File: config.mk
export PLATFORM = ihp-sg13g2
export DESIGN_NAME = axi_apb_bridge_mslv_flat
export DESIGN_NICKNAME = d
export VERILOG_FILES = /design/src/rtl/axi_apb_bridge_mslv_if.sv /design/src/rtl/axi_apb_bridge_mslv.sv /design/src/flat_wrapper.sv
export SDC_FILE = /design/constraint.sdc
export NUM_CORES = 1
export LEC_CHECK = 0
export BUFFER_PORTS_ARGS = -buffer_cell sg13g2_buf_2
export CAP_MARGIN = 20
export CELL_PAD_IN_SITES_DETAIL_PLACEMENT = 1
export CELL_PAD_IN_SITES_GLOBAL_PLACEMENT = 1
export CORE_AREA = 22 22 215 218
export DETAILED_ROUTE_END_ITERATION = 8
export DIE_AREA = 0 0 237 240
export PLACE_DENSITY = 0.79
export SYNTH_ARGS = -nofsm -noshare
export SYNTH_HDL_FRONTEND = slang
export SYNTH_SLANG_ARGS = --single-unit
File: constraint.sdc
create_clock -name s_axi_clk -period 1.2 [get_ports s_axi_clk]
set_input_delay 0.12 -clock s_axi_clk [delete_from_list [all_inputs] [get_ports s_axi_clk]]
set_output_delay 0.12 -clock s_axi_clk [all_outputs]
set_load 0.01 [all_outputs]
File: src/rtl/axi_apb_bridge_mslv_if.sv
// axi_apb_bridge_mslv_if: AXI4-Lite slave side and APB4 master side bundled for the bridge
// slave modport: the bridge view (AXI inputs/readies+responses out, APB requests out/replies in)
// master modport: the surrounding view (AXI master plus APB slaves)
interface axi_apb_bridge_mslv_if #(
    parameter int C_APB_NUM_SLAVES = 4,
    parameter int C_ADDR_WIDTH     = 32,
    parameter int C_DATA_WIDTH     = 32
) ();
    logic [C_ADDR_WIDTH-1:0]                  s_axi_awaddr, s_axi_araddr;
    logic [2:0]                               s_axi_awprot, s_axi_arprot;
    logic                                     s_axi_awvalid, s_axi_awready;
    logic                                     s_axi_arvalid, s_axi_arready;
    logic [C_DATA_WIDTH-1:0]                  s_axi_wdata;
    logic [C_DATA_WIDTH/8-1:0]                s_axi_wstrb;
    logic                                     s_axi_wvalid, s_axi_wready;
    logic [1:0]                               s_axi_bresp;
    logic                                     s_axi_bvalid, s_axi_bready;
    logic [C_DATA_WIDTH-1:0]                  s_axi_rdata;
    logic [1:0]                               s_axi_rresp;
    logic                                     s_axi_rvalid, s_axi_rready;
    logic [C_ADDR_WIDTH-1:0]                  m_apb_paddr;
    logic [2:0]                               m_apb_pprot;
    logic                                     m_apb_pwrite, m_apb_penable;
    logic [C_APB_NUM_SLAVES-1:0]              m_apb_psel;
    logic [C_DATA_WIDTH-1:0]                  m_apb_pwdata;
    logic [C_DATA_WIDTH/8-1:0]                m_apb_pstrb;
    logic [C_APB_NUM_SLAVES-1:0]              m_apb_pready, m_apb_pslverr;
    logic [C_APB_NUM_SLAVES*C_DATA_WIDTH-1:0] m_apb_prdata;

    modport slave (
        input  s_axi_awaddr, s_axi_awprot, s_axi_awvalid, s_axi_araddr, s_axi_arprot, s_axi_arvalid,
        input  s_axi_wdata, s_axi_wstrb, s_axi_wvalid, s_axi_bready, s_axi_rready,
        input  m_apb_pready, m_apb_pslverr, m_apb_prdata,
        output s_axi_awready, s_axi_arready, s_axi_wready, s_axi_bresp, s_axi_bvalid,
        output s_axi_rdata, s_axi_rresp, s_axi_rvalid,
        output m_apb_paddr, m_apb_pprot, m_apb_pwrite, m_apb_penable, m_apb_psel, m_apb_pwdata, m_apb_pstrb
    );

    modport master (
        output s_axi_awaddr, s_axi_awprot, s_axi_awvalid, s_axi_araddr, s_axi_arprot, s_axi_arvalid,
        output s_axi_wdata, s_axi_wstrb, s_axi_wvalid, s_axi_bready, s_axi_rready,
        output m_apb_pready, m_apb_pslverr, m_apb_prdata,
        input  s_axi_awready, s_axi_arready, s_axi_wready, s_axi_bresp, s_axi_bvalid,
        input  s_axi_rdata, s_axi_rresp, s_axi_rvalid,
        input  m_apb_paddr, m_apb_pprot, m_apb_pwrite, m_apb_penable, m_apb_psel, m_apb_pwdata, m_apb_pstrb
    );
endinterface

File: src/rtl/axi_apb_bridge_mslv.sv
// axi_apb_bridge_mslv: AXI4-Lite slave to APB4 master bridge, one APB transfer at a time
// s_axi_clk: clock; s_axi_areset: synchronous active-high reset
// bus: axi_apb_bridge_mslv_if.slave carrying the AXI4-Lite slave and APB4 master signals
module axi_apb_bridge_mslv #(
    parameter int                      C_APB_NUM_SLAVES = 4,
    parameter int                      C_ADDR_WIDTH     = 32,
    parameter int                      C_DATA_WIDTH     = 32,
    parameter logic [C_ADDR_WIDTH-1:0] BASE_ADDRESS     = '0,
    parameter int                      SLAVE_SIZE       = 256,
    parameter int                      C_TIMEOUT        = 16
) (
    input logic                   s_axi_clk,
    input logic                   s_axi_areset,
    axi_apb_bridge_mslv_if.slave  bus
);
    localparam int NS = C_APB_NUM_SLAVES;
    localparam int AW = C_ADDR_WIDTH;
    localparam int DW = C_DATA_WIDTH;
    localparam int SW = $clog2(SLAVE_SIZE);
    localparam int IW = NS > 1 ? $clog2(NS) : 1;
    localparam int TW = $clog2(C_TIMEOUT + 2);

    typedef enum logic [1:0] {IDLE, SETUP, ACCESS, RESP} state_t;

    state_t          state_q;
    logic            prio_rd_q, is_wr_q, hit_q;
    logic [IW-1:0]   idx_q;
    logic [TW-1:0]   cnt_q;
    logic [AW-1:0]   paddr_q;
    logic [2:0]      pprot_q;
    logic            pwrite_q, penable_q, rvalid_q, bvalid_q;
    logic [NS-1:0]   psel_q;
    logic [DW-1:0]   pwdata_q, rdata_q;
    logic [DW/8-1:0] pstrb_q;
    logic [1:0]      resp_q;

    logic            wr_req, rd_gnt, wr_gnt, hit;
    logic [AW-1:0]   addr, off, slot;
    logic [IW-1:0]   idx;
    logic [DW-1:0]   prd [NS];

    for (genvar k = 0; k < NS; k++) begin : g_prd
        assign prd[k] = bus.m_apb_prdata[k*DW +: DW];
    end

    // A write needs address and data together; the priority holder wins a tie.
    assign wr_req = bus.s_axi_awvalid & bus.s_axi_wvalid;
    assign rd_gnt = state_q == IDLE && bus.s_axi_arvalid && (prio_rd_q || !wr_req);
    assign wr_gnt = state_q == IDLE && wr_req && (!prio_rd_q || !bus.s_axi_arvalid);
    assign addr   = rd_gnt ? bus.s_axi_araddr : bus.s_axi_awaddr;
    assign off    = addr - BASE_ADDRESS;
    assign slot   = off >> SW;
    assign hit    = addr >= BASE_ADDRESS && slot < AW'(NS);
    assign idx    = slot[IW-1:0];

    assign bus.s_axi_arready = rd_gnt;
    assign bus.s_axi_awready = wr_gnt;
    assign bus.s_axi_wready  = wr_gnt;
    assign bus.s_axi_bresp   = resp_q;
    assign bus.s_axi_bvalid  = bvalid_q;
    assign bus.s_axi_rresp   = resp_q;
    assign bus.s_axi_rdata   = rdata_q;
    assign bus.s_axi_rvalid  = rvalid_q;
    assign bus.m_apb_paddr   = paddr_q;
    assign bus.m_apb_pprot   = pprot_q;
    assign bus.m_apb_pwrite  = pwrite_q;
    assign bus.m_apb_penable = penable_q;
    assign bus.m_apb_psel    = psel_q;
    assign bus.m_apb_pwdata  = pwdata_q;
    assign bus.m_apb_pstrb   = pstrb_q;

    always_ff @(posedge s_axi_clk) begin
        if (s_axi_areset) begin
            state_q   <= IDLE;
            prio_rd_q <= 1'b1;
            is_wr_q   <= 1'b0;
            hit_q     <= 1'b0;
            idx_q     <= '0;
            cnt_q     <= '0;
            paddr_q   <= '0;
            pprot_q   <= '0;
            pwrite_q  <= 1'b0;
            penable_q <= 1'b0;
            psel_q    <= '0;
            pwdata_q  <= '0;
            pstrb_q   <= '0;
            rdata_q   <= '0;
            resp_q    <= '0;
            rvalid_q  <= 1'b0;
            bvalid_q  <= 1'b0;
        end else begin
            case (state_q)
                IDLE: if (rd_gnt || wr_gnt) begin
                    state_q   <= SETUP;
                    prio_rd_q <= wr_gnt;
                    is_wr_q   <= wr_gnt;
                    hit_q     <= hit;
                    idx_q     <= idx;
                    paddr_q   <= addr;
                    pprot_q   <= wr_gnt ? bus.s_axi_awprot : bus.s_axi_arprot;
                    pwrite_q  <= wr_gnt && hit;
                    psel_q    <= hit ? NS'(1) << idx : '0;
                    pwdata_q  <= wr_gnt ? bus.s_axi_wdata : '0;
                    pstrb_q   <= wr_gnt ? bus.s_axi_wstrb : '0;
                end
                // Unmapped addresses spend this cycle without select, then answer DECERR.
                SETUP: if (hit_q) begin
                    penable_q <= 1'b1;
                    cnt_q     <= '0;
                    state_q   <= ACCESS;
                end else begin
                    resp_q   <= 2'b11;
                    rdata_q  <= '0;
                    rvalid_q <= !is_wr_q;
                    bvalid_q <= is_wr_q;
                    state_q  <= RESP;
                end
                ACCESS: if (bus.m_apb_pready[idx_q]) begin
                    if (!is_wr_q) rdata_q <= prd[idx_q];
                    resp_q    <= bus.m_apb_pslverr[idx_q] ? 2'b10 : 2'b00;
                    psel_q    <= '0;
                    penable_q <= 1'b0;
                    rvalid_q  <= !is_wr_q;
                    bvalid_q  <= is_wr_q;
                    state_q   <= RESP;
                end else if (C_TIMEOUT != 0 && cnt_q == TW'(C_TIMEOUT - 1)) begin
                    rdata_q   <= '0;
                    resp_q    <= 2'b10;
                    psel_q    <= '0;
                    penable_q <= 1'b0;
                    rvalid_q  <= !is_wr_q;
                    bvalid_q  <= is_wr_q;
                    state_q   <= RESP;
                end else begin
                    cnt_q <= cnt_q + 1'b1;
                end
                RESP: if (is_wr_q ? bus.s_axi_bready : bus.s_axi_rready) begin
                    rvalid_q <= 1'b0;
                    bvalid_q <= 1'b0;
                    state_q  <= IDLE;
                end
                default: state_q <= IDLE;
            endcase
        end
    end
endmodule

File: src/flat_wrapper.sv
// flat-port wrapper written by rule: the top's interface ports become plain ports
module axi_apb_bridge_mslv_flat 
#(
    parameter int                      C_APB_NUM_SLAVES = 4,
    parameter int                      C_ADDR_WIDTH     = 32,
    parameter int                      C_DATA_WIDTH     = 32,
    parameter logic [C_ADDR_WIDTH-1:0] BASE_ADDRESS     = '0,
    parameter int                      SLAVE_SIZE       = 256,
    parameter int                      C_TIMEOUT        = 16
)
  (s_axi_clk, s_axi_areset, bus_s_axi_awaddr, bus_s_axi_awprot, bus_s_axi_awvalid, bus_s_axi_araddr, bus_s_axi_arprot, bus_s_axi_arvalid, bus_s_axi_wdata, bus_s_axi_wstrb, bus_s_axi_wvalid, bus_s_axi_bready, bus_s_axi_rready, bus_m_apb_pready, bus_m_apb_pslverr, bus_m_apb_prdata, bus_s_axi_awready, bus_s_axi_arready, bus_s_axi_wready, bus_s_axi_bresp, bus_s_axi_bvalid, bus_s_axi_rdata, bus_s_axi_rresp, bus_s_axi_rvalid, bus_m_apb_paddr, bus_m_apb_pprot, bus_m_apb_pwrite, bus_m_apb_penable, bus_m_apb_psel, bus_m_apb_pwdata, bus_m_apb_pstrb);
  axi_apb_bridge_mslv_if #(.C_APB_NUM_SLAVES(C_APB_NUM_SLAVES), .C_ADDR_WIDTH(C_ADDR_WIDTH), .C_DATA_WIDTH(C_DATA_WIDTH)) bus_i ();
  input logic s_axi_clk;
  input logic s_axi_areset;
  input wire logic [$bits(bus_i.s_axi_awaddr)-1:0] bus_s_axi_awaddr;
  input wire logic [$bits(bus_i.s_axi_awprot)-1:0] bus_s_axi_awprot;
  input wire logic [$bits(bus_i.s_axi_awvalid)-1:0] bus_s_axi_awvalid;
  input wire logic [$bits(bus_i.s_axi_araddr)-1:0] bus_s_axi_araddr;
  input wire logic [$bits(bus_i.s_axi_arprot)-1:0] bus_s_axi_arprot;
  input wire logic [$bits(bus_i.s_axi_arvalid)-1:0] bus_s_axi_arvalid;
  input wire logic [$bits(bus_i.s_axi_wdata)-1:0] bus_s_axi_wdata;
  input wire logic [$bits(bus_i.s_axi_wstrb)-1:0] bus_s_axi_wstrb;
  input wire logic [$bits(bus_i.s_axi_wvalid)-1:0] bus_s_axi_wvalid;
  input wire logic [$bits(bus_i.s_axi_bready)-1:0] bus_s_axi_bready;
  input wire logic [$bits(bus_i.s_axi_rready)-1:0] bus_s_axi_rready;
  input wire logic [$bits(bus_i.m_apb_pready)-1:0] bus_m_apb_pready;
  input wire logic [$bits(bus_i.m_apb_pslverr)-1:0] bus_m_apb_pslverr;
  input wire logic [$bits(bus_i.m_apb_prdata)-1:0] bus_m_apb_prdata;
  output wire logic [$bits(bus_i.s_axi_awready)-1:0] bus_s_axi_awready;
  output wire logic [$bits(bus_i.s_axi_arready)-1:0] bus_s_axi_arready;
  output wire logic [$bits(bus_i.s_axi_wready)-1:0] bus_s_axi_wready;
  output wire logic [$bits(bus_i.s_axi_bresp)-1:0] bus_s_axi_bresp;
  output wire logic [$bits(bus_i.s_axi_bvalid)-1:0] bus_s_axi_bvalid;
  output wire logic [$bits(bus_i.s_axi_rdata)-1:0] bus_s_axi_rdata;
  output wire logic [$bits(bus_i.s_axi_rresp)-1:0] bus_s_axi_rresp;
  output wire logic [$bits(bus_i.s_axi_rvalid)-1:0] bus_s_axi_rvalid;
  output wire logic [$bits(bus_i.m_apb_paddr)-1:0] bus_m_apb_paddr;
  output wire logic [$bits(bus_i.m_apb_pprot)-1:0] bus_m_apb_pprot;
  output wire logic [$bits(bus_i.m_apb_pwrite)-1:0] bus_m_apb_pwrite;
  output wire logic [$bits(bus_i.m_apb_penable)-1:0] bus_m_apb_penable;
  output wire logic [$bits(bus_i.m_apb_psel)-1:0] bus_m_apb_psel;
  output wire logic [$bits(bus_i.m_apb_pwdata)-1:0] bus_m_apb_pwdata;
  output wire logic [$bits(bus_i.m_apb_pstrb)-1:0] bus_m_apb_pstrb;
  assign bus_i.s_axi_awaddr = bus_s_axi_awaddr;
  assign bus_i.s_axi_awprot = bus_s_axi_awprot;
  assign bus_i.s_axi_awvalid = bus_s_axi_awvalid;
  assign bus_i.s_axi_araddr = bus_s_axi_araddr;
  assign bus_i.s_axi_arprot = bus_s_axi_arprot;
  assign bus_i.s_axi_arvalid = bus_s_axi_arvalid;
  assign bus_i.s_axi_wdata = bus_s_axi_wdata;
  assign bus_i.s_axi_wstrb = bus_s_axi_wstrb;
  assign bus_i.s_axi_wvalid = bus_s_axi_wvalid;
  assign bus_i.s_axi_bready = bus_s_axi_bready;
  assign bus_i.s_axi_rready = bus_s_axi_rready;
  assign bus_i.m_apb_pready = bus_m_apb_pready;
  assign bus_i.m_apb_pslverr = bus_m_apb_pslverr;
  assign bus_i.m_apb_prdata = bus_m_apb_prdata;
  assign bus_s_axi_awready = bus_i.s_axi_awready;
  assign bus_s_axi_arready = bus_i.s_axi_arready;
  assign bus_s_axi_wready = bus_i.s_axi_wready;
  assign bus_s_axi_bresp = bus_i.s_axi_bresp;
  assign bus_s_axi_bvalid = bus_i.s_axi_bvalid;
  assign bus_s_axi_rdata = bus_i.s_axi_rdata;
  assign bus_s_axi_rresp = bus_i.s_axi_rresp;
  assign bus_s_axi_rvalid = bus_i.s_axi_rvalid;
  assign bus_m_apb_paddr = bus_i.m_apb_paddr;
  assign bus_m_apb_pprot = bus_i.m_apb_pprot;
  assign bus_m_apb_pwrite = bus_i.m_apb_pwrite;
  assign bus_m_apb_penable = bus_i.m_apb_penable;
  assign bus_m_apb_psel = bus_i.m_apb_psel;
  assign bus_m_apb_pwdata = bus_i.m_apb_pwdata;
  assign bus_m_apb_pstrb = bus_i.m_apb_pstrb;
  axi_apb_bridge_mslv #(.C_APB_NUM_SLAVES(C_APB_NUM_SLAVES), .C_ADDR_WIDTH(C_ADDR_WIDTH), .C_DATA_WIDTH(C_DATA_WIDTH), .BASE_ADDRESS(BASE_ADDRESS), .SLAVE_SIZE(SLAVE_SIZE), .C_TIMEOUT(C_TIMEOUT)) u_core (.s_axi_clk(s_axi_clk), .s_axi_areset(s_axi_areset), .bus(bus_i));
endmodule
==> metrics.md, run 1 <==
| Metric | Value |
|---|---|
| Status | complete, but fails checks |
| Failing checks | fanout limit, setup timing |
| Ys Warns | 1 |
| Power per cell area | 779.2 mW/mm² |
| Commonest non-fill, non-tap cell in the layout | buf_2 |
| Pins over their fanout limit | 1 |
| Crit-path max cell delay | 250 ps |
| CP Cell Sequence | mux4_1, or4_1, nand3_1, buf_4, buf_8, nand3_1, o21ai_1 |
| Max-slew headroom | 91.74% |
| Post-Layout Cell Count | 1,323 |
| Largest net degree at the start of global routing | 17 |
| Routed WL | 44,550 µm |
| RSZ-0062 raised after global routing | true |
| Routed wire length per instance | 33.67 µm |
| Diodes inserted | 0 |
| Initial Util | 32.48% |
| First-pass detailed-route iteration total | 4 |
| Final worst setup slack | -41.91 ps |
| Synth Cell Area | 0.01205 mm² |
| Port Buffers | 366 |
| H-tree depth | 5 |
| CTS Buf Count | 49 |
| Total track usage | 9.800% |
| Core area | 0.03711 mm² |
| Synth top area share | 50.00% |
| Max Freq | 0.8052 GHz |
| Global-route wire length before repair | 61,570 µm |
| Worst Skew | 8.435 ps |
| Root Buffer | buf_8 |
| Routability cong. | 0.6212 |
| Leading area contributor after synthesis | dfrbpq_1 |
| Final slew viol count | 0 |
| Remaining Overflow, GRT | 0 |
| CP Data Required Time | 1430 ps |
| Worst Path Arrival | 1470 ps |
| CTS tree | built |
| Final Critical Period | 1242 ps |
| Clock sinks | 123 |
| Share of cells above drive strength 1 | 41.65% |
| FF-to-FF path depth | 7 |
| Layout area overhead | 67.21% |
| Initial DRC count | 339 |
| Hold_ws | 27.87 ps |
| Clock Tree Buf Depth | 3 |
| Site row count | 51 |
| I/O pin cnt | 367 |
| Setup_tns | -534.7 ps |
| Crit Path Class | flop to flop |
| Multi-input gate area | 0.005501 mm² |
| Number of max-cap violations | 0 |
| Synth Flop Type | dfrbpq_1 |
| Endpoints failing hold | 0 |
| Worst-margin pin slew | 207.1 ps |
| Synth area leaders | dfrbpq_1, mux4_1, nor2_1 |
| Register area | 0.006033 mm² |
| Final setup fails | 31 |
| Count of unique library cells instantiated by Yosys | 32 |
| Avg Vias per Cell | 5.360 |
| Register area share after synthesis | 50.00% |
| Most used cell along the critical path | nand3_1 |
| Hold Path Stages | 4 |
| Min-delay worst type | primary input to flop |
| Most frequent cells in the layout | buf_2, tiehi, dfrbpq_1 |
| Synth Register Bits | 123 |
| Dpl cells | 1,201 |
| Critical-path top delay cell | mux4_1 |
| Total power | 15,710 µW |
| Total number of vias | 7,091 |
| Vias in the first global route | 7,707 |
| Worst skew pair latency | 370 ps |
| # DRC | 0 |
| Number of tapcells | 0 |
| Peak VDD IR | 17,070 µV |
| Fillcell total | 2,447 |
| HPWL after detailed placement | 34,270 µm |
| Cells after Synth | 650 |
| Initial antenna violation count | 0 |
| Final ANT Viol Nets | 0 |
| Worst Setup Start Kind | flop |
| Die height | 240 µm |
| Die Area | 0.05688 mm² |
| Post-layout util | 54.32% |
| Die width | 237 µm |
| Pleak | 1.109 µW |
| Crit share post-route | 103.5% |
| Crit end category | flop |
| Synth Area per Inst | 18.54 µm² |
| CTS clk-pin slew, worst paths | 30 ps |
| Maximum net fanout on the critical path | 5 |
| Nets | 1,568 |
state kept, by name, indices dropped and copies added, names as in the netlist, 3 cells and up:
name                     cells
u_core.bus.m_apb_pprot       3
u_core.bus.s_axi_rdata      32
u_core.bus.m_apb_psel        4
u_core.bus.m_apb_paddr      32
u_core.cnt_q                 5
u_core.bus.m_apb_pstrb       4
u_core.bus.m_apb_pwdata     32
path summary, 6_finish.rpt:
kind                        startpoint                   endpoint  slack (ps)
min                  bus_s_axi_arvalid           u_core.prio_rd_q          30
min reg2reg  u_core.bus.s_axi_rdata[7]  u_core.bus.s_axi_rdata[7]         290
max reg2reg  u_core.bus.m_apb_paddr[8]  u_core.bus.s_axi_rdata[3]         -40
max          u_core.bus.m_apb_paddr[8]  u_core.bus.s_axi_rdata[3]         -40
cell families (layout without fill, tap and decap cells):
| family | Yosys count | count (layout) | synth area share (%) |
|---|---|---|---|
| AND/OR/NAND/NOR | 279 | 279 | 19.03 |
| flip-flops | 123 | 123 | 50.00 |
| AO/OA/AOI/OAI | 112 | 112 | 9.081 |
| multiplexers | 69 | 69 | 16.03 |
| buffers and inverters | 66 | 617 | 5.796 |
| other | 1 | 123 | 0.06022 |
per-layer routing:
layer	vias up	share of wire, %	wire length, µm	global-route usage (%)
Metal5	-	0	0	0
Metal4	0	2.9	1308	0.2752
Metal3	119	45	19940	15.77
Metal1	3697	-	-	-
Metal2	3275	52	23300	23.98
critical path, delay by kind of cell (launching register included):
family                 cells  cell delay (ps)
AOI/OAI and AO/OA          1               60
muxes                      1              250
and+or+nand+nor            3              370
buffers and inverters      2              240
DFF                        1              190
stage by stage:
stage,instance area [µm²],worst slack [ps]
CTS,19320,-24.82
global route,20150,-148.2
finish,20150,-41.91
global placement,16790,-38.41
detailed placement,16800,-50.41
floorplan,13010,-37.17
cells in the mapped netlist (2+ instances only):
library cell,count
dfrbpq_1,123
nor2_1,119
o21ai_1,52
nand2_1,50
a22oi_1,39
nand3_1,38
nor3_1,38
buf_1,34
mux2_1,34
mux4_1,34
a21oi_1,19
buf_8,11
nor4_1,11
buf_2,10
inv_1,6
nand3b_1,5
buf_4,4
and2_1,3
nand2b_1,3
nand4_1,3
nor2b_1,2
or4_1,2
cell type report:
type / count / area share [%]
Tie cell: 123 / 4.429
Inverter: 7 / 0.2611
Timing Repair Buffer: 555 / 30.45
Multi-Input combinational cell: 460 / 27.30
Sequential cell: 123 / 29.93
Clock buffer: 50 / 7.499
Clock inverter: 5 / 0.1350
what timing repair did:
action / CTS / global route
resized for setup: 32 / 108
setup buffers: 16 / 17
endpoints found under the setup margin: 49 / 113
hold buffers: 37 / 0
hold endpoints to repair: 37 / 0
pin swaps: 5 / 22
power breakdown:
group	internal (µW)	switching, µW
sequential	6060	149
combinational	2180	1720
clock	3970	1630
total	12200	3500
(Power assumes the default switching activity.)
==> inputs of run 2 (changes only) <==
- CORE_AREA: 22 22 215 218 -> 22 22 252 186
- DIE_AREA: 0 0 237 240 -> 0 0 274 208
==> metrics.md, run 2 (synthesized netlist as in run 1, its figures left out) <==
| Metric | Value |
|---|---|
| Remaining Overflow, GRT | 0 (unchanged) |
| Die width | 274 µm (was 237 µm) |
| Crit share post-route | 102.2% (was 103.5%) |
| Pleak | 1.135 µW (was 1.109 µW) |
| Core area | 0.03737 mm² (was 0.03711 mm²) |
| Die height | 208 µm (was 240 µm) |
| Share of cells above drive strength 1 | 39.42% (was 41.65%) |
| Critical path origin | u_core.bus.m_apb_paddr[8] (unchanged) |
| Diodes inserted | 0 (unchanged) |
| Avg Vias per Cell | 5.323 (was 5.360) |
| Routed wire length per instance | 31.33 µm (was 33.67 µm) |
| Number of max-cap violations | 0 (unchanged) |
| FF-to-FF path depth | 7 (unchanged) |
| Number of tapcells | 0 (unchanged) |
| Worst min-delay path startpoint | bus_s_axi_arvalid (unchanged) |
| Most frequent cells in the layout | buf_2, tiehi, dfrbpq_1 (unchanged) |
| Initial Util | 32.25% (was 32.48%) |
| Final Instance Area | 0.01995 mm² (was 0.02015 mm²) |
| Layout area overhead | 65.48% (was 67.21%) |
| Total power | 15,510 µW (was 15,710 µW) |
| Max Freq | 0.8154 GHz (was 0.8052 GHz) |
| Clock sinks | 123 (unchanged) |
| HPWL after detailed placement | 32,380 µm (was 34,270 µm) |
| Placed instance area | 0.01694 mm² (was 0.01680 mm²) |
| Failing checks | fanout limit, setup timing (unchanged) |
| Metal2 WL | 23,550 µm (was 23,300 µm) |
| Root Buffer | buf_8 (unchanged) |
| Metal3 Wirelength | 17,460 µm (was 19,940 µm) |
| Routed WL | 41,320 µm (was 44,550 µm) |
| Worst r2r src | u_core.bus.m_apb_paddr[8] (unchanged) |
| # DRC | 0 (unchanged) |
| CP Data Required Time | 1420 ps (was 1430 ps) |
| Worst Path Arrival | 1450 ps (was 1470 ps) |
| Pins over their fanout limit | 1 (unchanged) |
| Crit Path Class | flop to flop (unchanged) |
| R2R Path End | u_core.bus.s_axi_rdata[29] (was u_core.bus.s_axi_rdata[3]) |
| Hold_ws | 21.55 ps (was 27.87 ps) |
| Place WS | -190.8 ps (was -50.41 ps) |
| Vias in the first global route | 7,846 (was 7,707) |
| CTS clk-pin slew, worst paths | 30 ps (about the same) |
| Commonest non-fill, non-tap cell in the layout | buf_2 (unchanged) |
| Clock Tree Buf Depth | 3 (unchanged) |
| Metal4 Wirelength | 305 µm (was 1308 µm) |
| Largest net degree at the start of global routing | 17 (unchanged) |
| CTS Buf Count | 49 (unchanged) |
| Total track usage | 9.139% (was 9.800%) |
| Site row count | 43 (was 51) |
| Die Area | 0.05699 mm² (was 0.05688 mm²) |
| Total number of vias | 7,021 (was 7,091) |
| Endpoints failing hold | 0 (unchanged) |
| Final ANT Viol Nets | 0 (unchanged) |
| Routability cong. | 0.6295 (was 0.6212) |
| Initial DRC count | 268 (was 339) |
| Status | complete, but fails checks (unchanged) |
| Initial antenna violation count | 0 (unchanged) |
| Setup crit end | u_core.bus.s_axi_rdata[29] (was u_core.bus.s_axi_rdata[3]) |
| RSZ-0062 raised after global routing | true (unchanged) |
| Final setup fails | 5 (was 31) |
| Global-route wire length before repair | 59,020 µm (was 61,570 µm) |
| Crit end category | flop (unchanged) |
| Worst-margin pin slew | 236.8 ps (was 207.1 ps) |
| Min-delay worst type | primary input to flop (unchanged) |
| Worst Setup Start Kind | flop (unchanged) |
| Max-slew headroom | 90.56% (was 91.74%) |
| Worst Skew | 4.973 ps (was 8.435 ps) |
| Peak VDD IR | 14,000 µV (was 17,070 µV) |
| Power per cell area | 777.5 mW/mm² (was 779.2 mW/mm²) |
| Final Critical Period | 1226 ps (was 1242 ps) |
| Maximum net fanout on the critical path | 8 (was 5) |
| Final worst setup slack | -26.44 ps (was -41.91 ps) |
| Setup_tns | -95.57 ps (was -534.7 ps) |
| CTS tree | built (unchanged) |
| Worst skew pair latency | 360 ps (was 370 ps) |
| I/O pin cnt | 367 (unchanged) |
| Nets | 1,565 (was 1,568) |
| First-pass detailed-route iteration total | 4 (unchanged) |
| H-tree depth | 5 (unchanged) |
| Register-to-register setup slack | -30 ps (was -40 ps) |
| Port Buffers | 366 (unchanged) |
| Final slew viol count | 0 (unchanged) |
==> run 2: critical path, stage by stage, from the launching register on <==
cell      delay [ps]
dfrbpq_2         200
mux4_1           250
or4_1            170
nand3_1           80
buf_8            130
buf_16            90
nand3_1           90
o21ai_1           70
==> run 2: layout make-up <==
class / instances / area [µm²]
Multi-Input combinational cell: 460 / 5394
Sequential cell: 123 / 6031
Fill cell: 2496 / 17430
Timing Repair Buffer: 552 / 6046
Clock buffer: 49 / 1504
Clock inverter: 5 / 27.22
Tie cell: 123 / 892.7
Inverter: 7 / 50.80
==> run 2: worst min path at each step <==
stage                                     end  slack (ps)  depth (start not counted)
finish                       u_core.prio_rd_q          20                          4
global route                 u_core.prio_rd_q          20                          4
CTS                          u_core.prio_rd_q          10                          4
detailed placement   u_core.bus.m_apb_psel[0]         290                          2
global placement     u_core.bus.m_apb_psel[3]         270                          2
floorplan           u_core.bus.m_apb_pstrb[0]         250                          2
==> run 2: through the flow <==
| stage | util [%] | instances |
|---|---|---|
| 3_5_place_dp | 45.32 | 1196 |
| 6_report | 53.37 | 1319 |
| 3_3_place_gp | 45.30 | 1195 |
| 2_1_floorplan | - | 772 |
| 4_1_cts | 52.04 | 1305 |
| 5_1_grt | 53.37 | 1319 |
==> run 2: power breakdown <==
group          internal, µW  switching (µW)
Combinational          2180            1610
Sequential             6060             139
Clock                  3950            1560
Total                 12200            3300
==> run 2: repair_timing <==
item / 4_1_cts / 5_1_grt
setup buffers: 21 / 16
pin swaps: 9 / 30
hold endpoints to repair: 36 / 0
hold buffers: 36 / 0
gates resized for setup: 36 / 52
setup endpoints to repair: 58 / 101
==> run 2: routing by layer <==
layer / track usage [%] / share of wire, %
Metal4: 0 / 0.74
Metal5: 0 / 0.015
Metal2: 23.30 / 57
Metal3: 14.37 / 42
==> inputs of run 3 (changes only) <==
- CORE_AREA: 22 22 252 186 -> 18 18 248 182
- DIE_AREA: 0 0 274 208 -> 0 0 266 200
==> metrics.md, run 3 (synthesized netlist as in run 1, its figures left out) <==
| Metric | Value |
|---|---|
| Endpoints failing hold | 0 (unchanged) |
| Hold Path Stages | 4 (unchanged) |
| Site row count | 43 (unchanged) |
| Final setup fails | 30 (was 5) |
| Hold EP | u_core.bus.m_apb_pprot[1] (was u_core.prio_rd_q) |
| Place WS | -122.1 ps (was -190.8 ps) |
| Number of tapcells | 0 (unchanged) |
| Crit share post-route | 104.5% (was 102.2%) |
| RSZ-0062 raised after global routing | true (unchanged) |
| Routed WL | 40,760 µm (was 41,320 µm) |
| Initial Util | 32.32% (was 32.25%) |
| Worst-margin pin slew | 248.5 ps (was 236.8 ps) |
| Diodes inserted | 0 (unchanged) |
| Failing checks | fanout limit, setup timing (unchanged) |
| Final Instance Area | 0.02005 mm² (was 0.01995 mm²) |
| Vias in the first global route | 7,648 (was 7,846) |
| Register-to-register setup slack | -50 ps (was -30 ps) |
| Status | complete, but fails checks (unchanged) |
| Most frequent cells in the layout | buf_2, tiehi, dfrbpq_1 (unchanged) |
| Die height | 200 µm (was 208 µm) |
| R2R Path End | u_core.bus.m_apb_pstrb[1] (was u_core.bus.s_axi_rdata[29]) |
| Pleak | 1.111 µW (was 1.135 µW) |
| Total track usage | 9.556% (was 9.139%) |
| Commonest non-fill, non-tap cell in the layout | buf_2 (unchanged) |
| Largest net degree at the start of global routing | 17 (unchanged) |
| Max Freq | 0.7977 GHz (was 0.8154 GHz) |
| Peak VDD IR | 13,210 µV (was 14,000 µV) |
| Final slew viol count | 0 (unchanged) |
| Remaining Overflow, GRT | 0 (unchanged) |
| Total number of vias | 7,039 (was 7,021) |
| Max-slew headroom | 90.09% (was 90.56%) |
| Die Area | 0.05320 mm² (was 0.05699 mm²) |
| CP Data Required Time | 1430 ps (was 1420 ps) |
| Power per cell area | 778.2 mW/mm² (was 777.5 mW/mm²) |
| I/O pin cnt | 367 (unchanged) |
| # DRC | 0 (unchanged) |
| CTS tree | built (unchanged) |
| Crit end category | flop (unchanged) |
| Worst Setup Start Kind | flop (unchanged) |
| Pins over their fanout limit | 1 (unchanged) |
| Initial antenna violation count | 0 (unchanged) |
| Placed instance area | 0.01683 mm² (was 0.01694 mm²) |
| Final Critical Period | 1254 ps (was 1226 ps) |
| Initial DRC count | 303 (was 268) |
| Worst skew pair latency | 370 ps (was 360 ps) |
| Worst min-delay path startpoint | bus_s_axi_arprot[1] (was bus_s_axi_arvalid) |
| Nets | 1,576 (was 1,565) |
| Final ANT Viol Nets | 0 (unchanged) |
| Min-delay worst type | primary input to flop (unchanged) |
| Routed wire length per instance | 30.63 µm (was 31.33 µm) |
| Layout area overhead | 66.31% (was 65.48%) |
| H-tree depth | 5 (unchanged) |
| Die width | 266 µm (was 274 µm) |
| Clock Tree Buf Depth | 3 (unchanged) |
| Global-route wire length before repair | 57,950 µm (was 59,020 µm) |
| Number of max-cap violations | 0 (unchanged) |
| Worst r2r src | u_core.state_q[1] (was u_core.bus.m_apb_paddr[8]) |
| Avg Vias per Cell | 5.289 (was 5.323) |
| Routability cong. | 0.6067 (was 0.6295) |
| Worst Skew | 14.54 ps (was 4.973 ps) |
| First-pass detailed-route iteration total | 4 (unchanged) |
| Share of cells above drive strength 1 | 40.05% (was 39.42%) |
| Maximum net fanout on the critical path | 5 (was 8) |
| Root Buffer | buf_8 (unchanged) |
| Post-Layout Cell Count | 1,331 (was 1,319) |
| Final worst setup slack | -53.67 ps (was -26.44 ps) |
| FF-to-FF path depth | 10 (was 7) |
| CTS clk-pin slew, worst paths | 20 ps (was 30 ps) |
| Core area | 0.03729 mm² (was 0.03737 mm²) |
| Crit Path Class | flop to flop (unchanged) |
| Dpl cells | 1,202 (was 1,196) |
| Worst Path Arrival | 1490 ps (was 1450 ps) |
| HPWL after detailed placement | 31,160 µm (was 32,380 µm) |
| CTS Buf Count | 49 (unchanged) |
| Clock sinks | 123 (unchanged) |
| Port Buffers | 366 (unchanged) |
==> run 3: cell types whose count changed in the layout (fill, tap and decap cells not counted), sizes merged <==
cell         previous run  this run
buf                   565       576
dlygate4sd3            36        37
==> run 3: worst max path at each step <==
stage / start / depth (start not counted) / slack (ps) / end
final: u_core.state_q[1] / 10 / -50 / u_core.bus.m_apb_pstrb[1]
after global routing: u_core.bus.m_apb_paddr[8] / 7 / -160 / u_core.bus.s_axi_rdata[7]
after CTS: u_core.state_q[1] / 6 / -60 / bus_s_axi_wready
after detailed placement: bus_s_axi_awaddr[20] / 8 / -120 / u_core.bus.m_apb_pwrite
after global placement: bus_s_axi_awaddr[20] / 8 / -110 / u_core.bus.m_apb_pwrite
after floorplan: u_core.bus.m_apb_paddr[8] / 9 / -40 / u_core.bus.s_axi_rdata[6]
==> run 3: metal layers <==
metal	routed length [µm]	vias up	global-route usage (%)
Metal2	23520	3248	24.54
Metal4	698	0	0.1063
Metal5	0	-	0
Metal1	-	3714	-
Metal3	16540	77	14.63
==> run 3: stage by stage <==
step | TNS (ps) | hold slack (ps) | util, % | power (µW)
floorplan | -1037 | 248.4 | - | 8161
global placement | -1035 | 278.9 | 45.12 | 9174
detailed placement | -2593 | 281.9 | 45.12 | 9243
CTS | -391.4 | 24.16 | 51.97 | 15240
global route | -5515 | 21.57 | 53.75 | 16230
finish | -522.7 | 48.83 | 53.75 | 15600
==> run 3: repair_timing <==
action,in CTS,in global routing
setup buffers,21,22
gates resized for setup,45,74
pin swaps,10,49
endpoints found under the setup margin,63,105
hold buffers,36,1
hold endpoints to repair,36,1
==> run 3: worst max-delay path: stages, from the launching register on <==
cell and delay (ps):
dfrbpq_2 190, nor2_2 80, buf_2 90, and4_1 170, buf_8 100, buf_1 80, buf_8 90, buf_1 90
buf_8 80, a22oi_1 80, nor2_1 80
==> run 3: power by group <==
group	total [µW]	internal, µW	switching [µW]
logic	3820	2190	1630
registers	6210	6060	143
clock network	5570	3970	1610
total	15600	12200	3380
==> run 3: final cells by class <==
type	count	area, µm²
multi-input cells	460	5469
flip-flops and latches	123	6033
fillers	2529	17250
inverters	7	50.80
clock inverters	5	27.22
clock buffers	50	1511
repair buffers	563	6062
tie cells	123	892.7
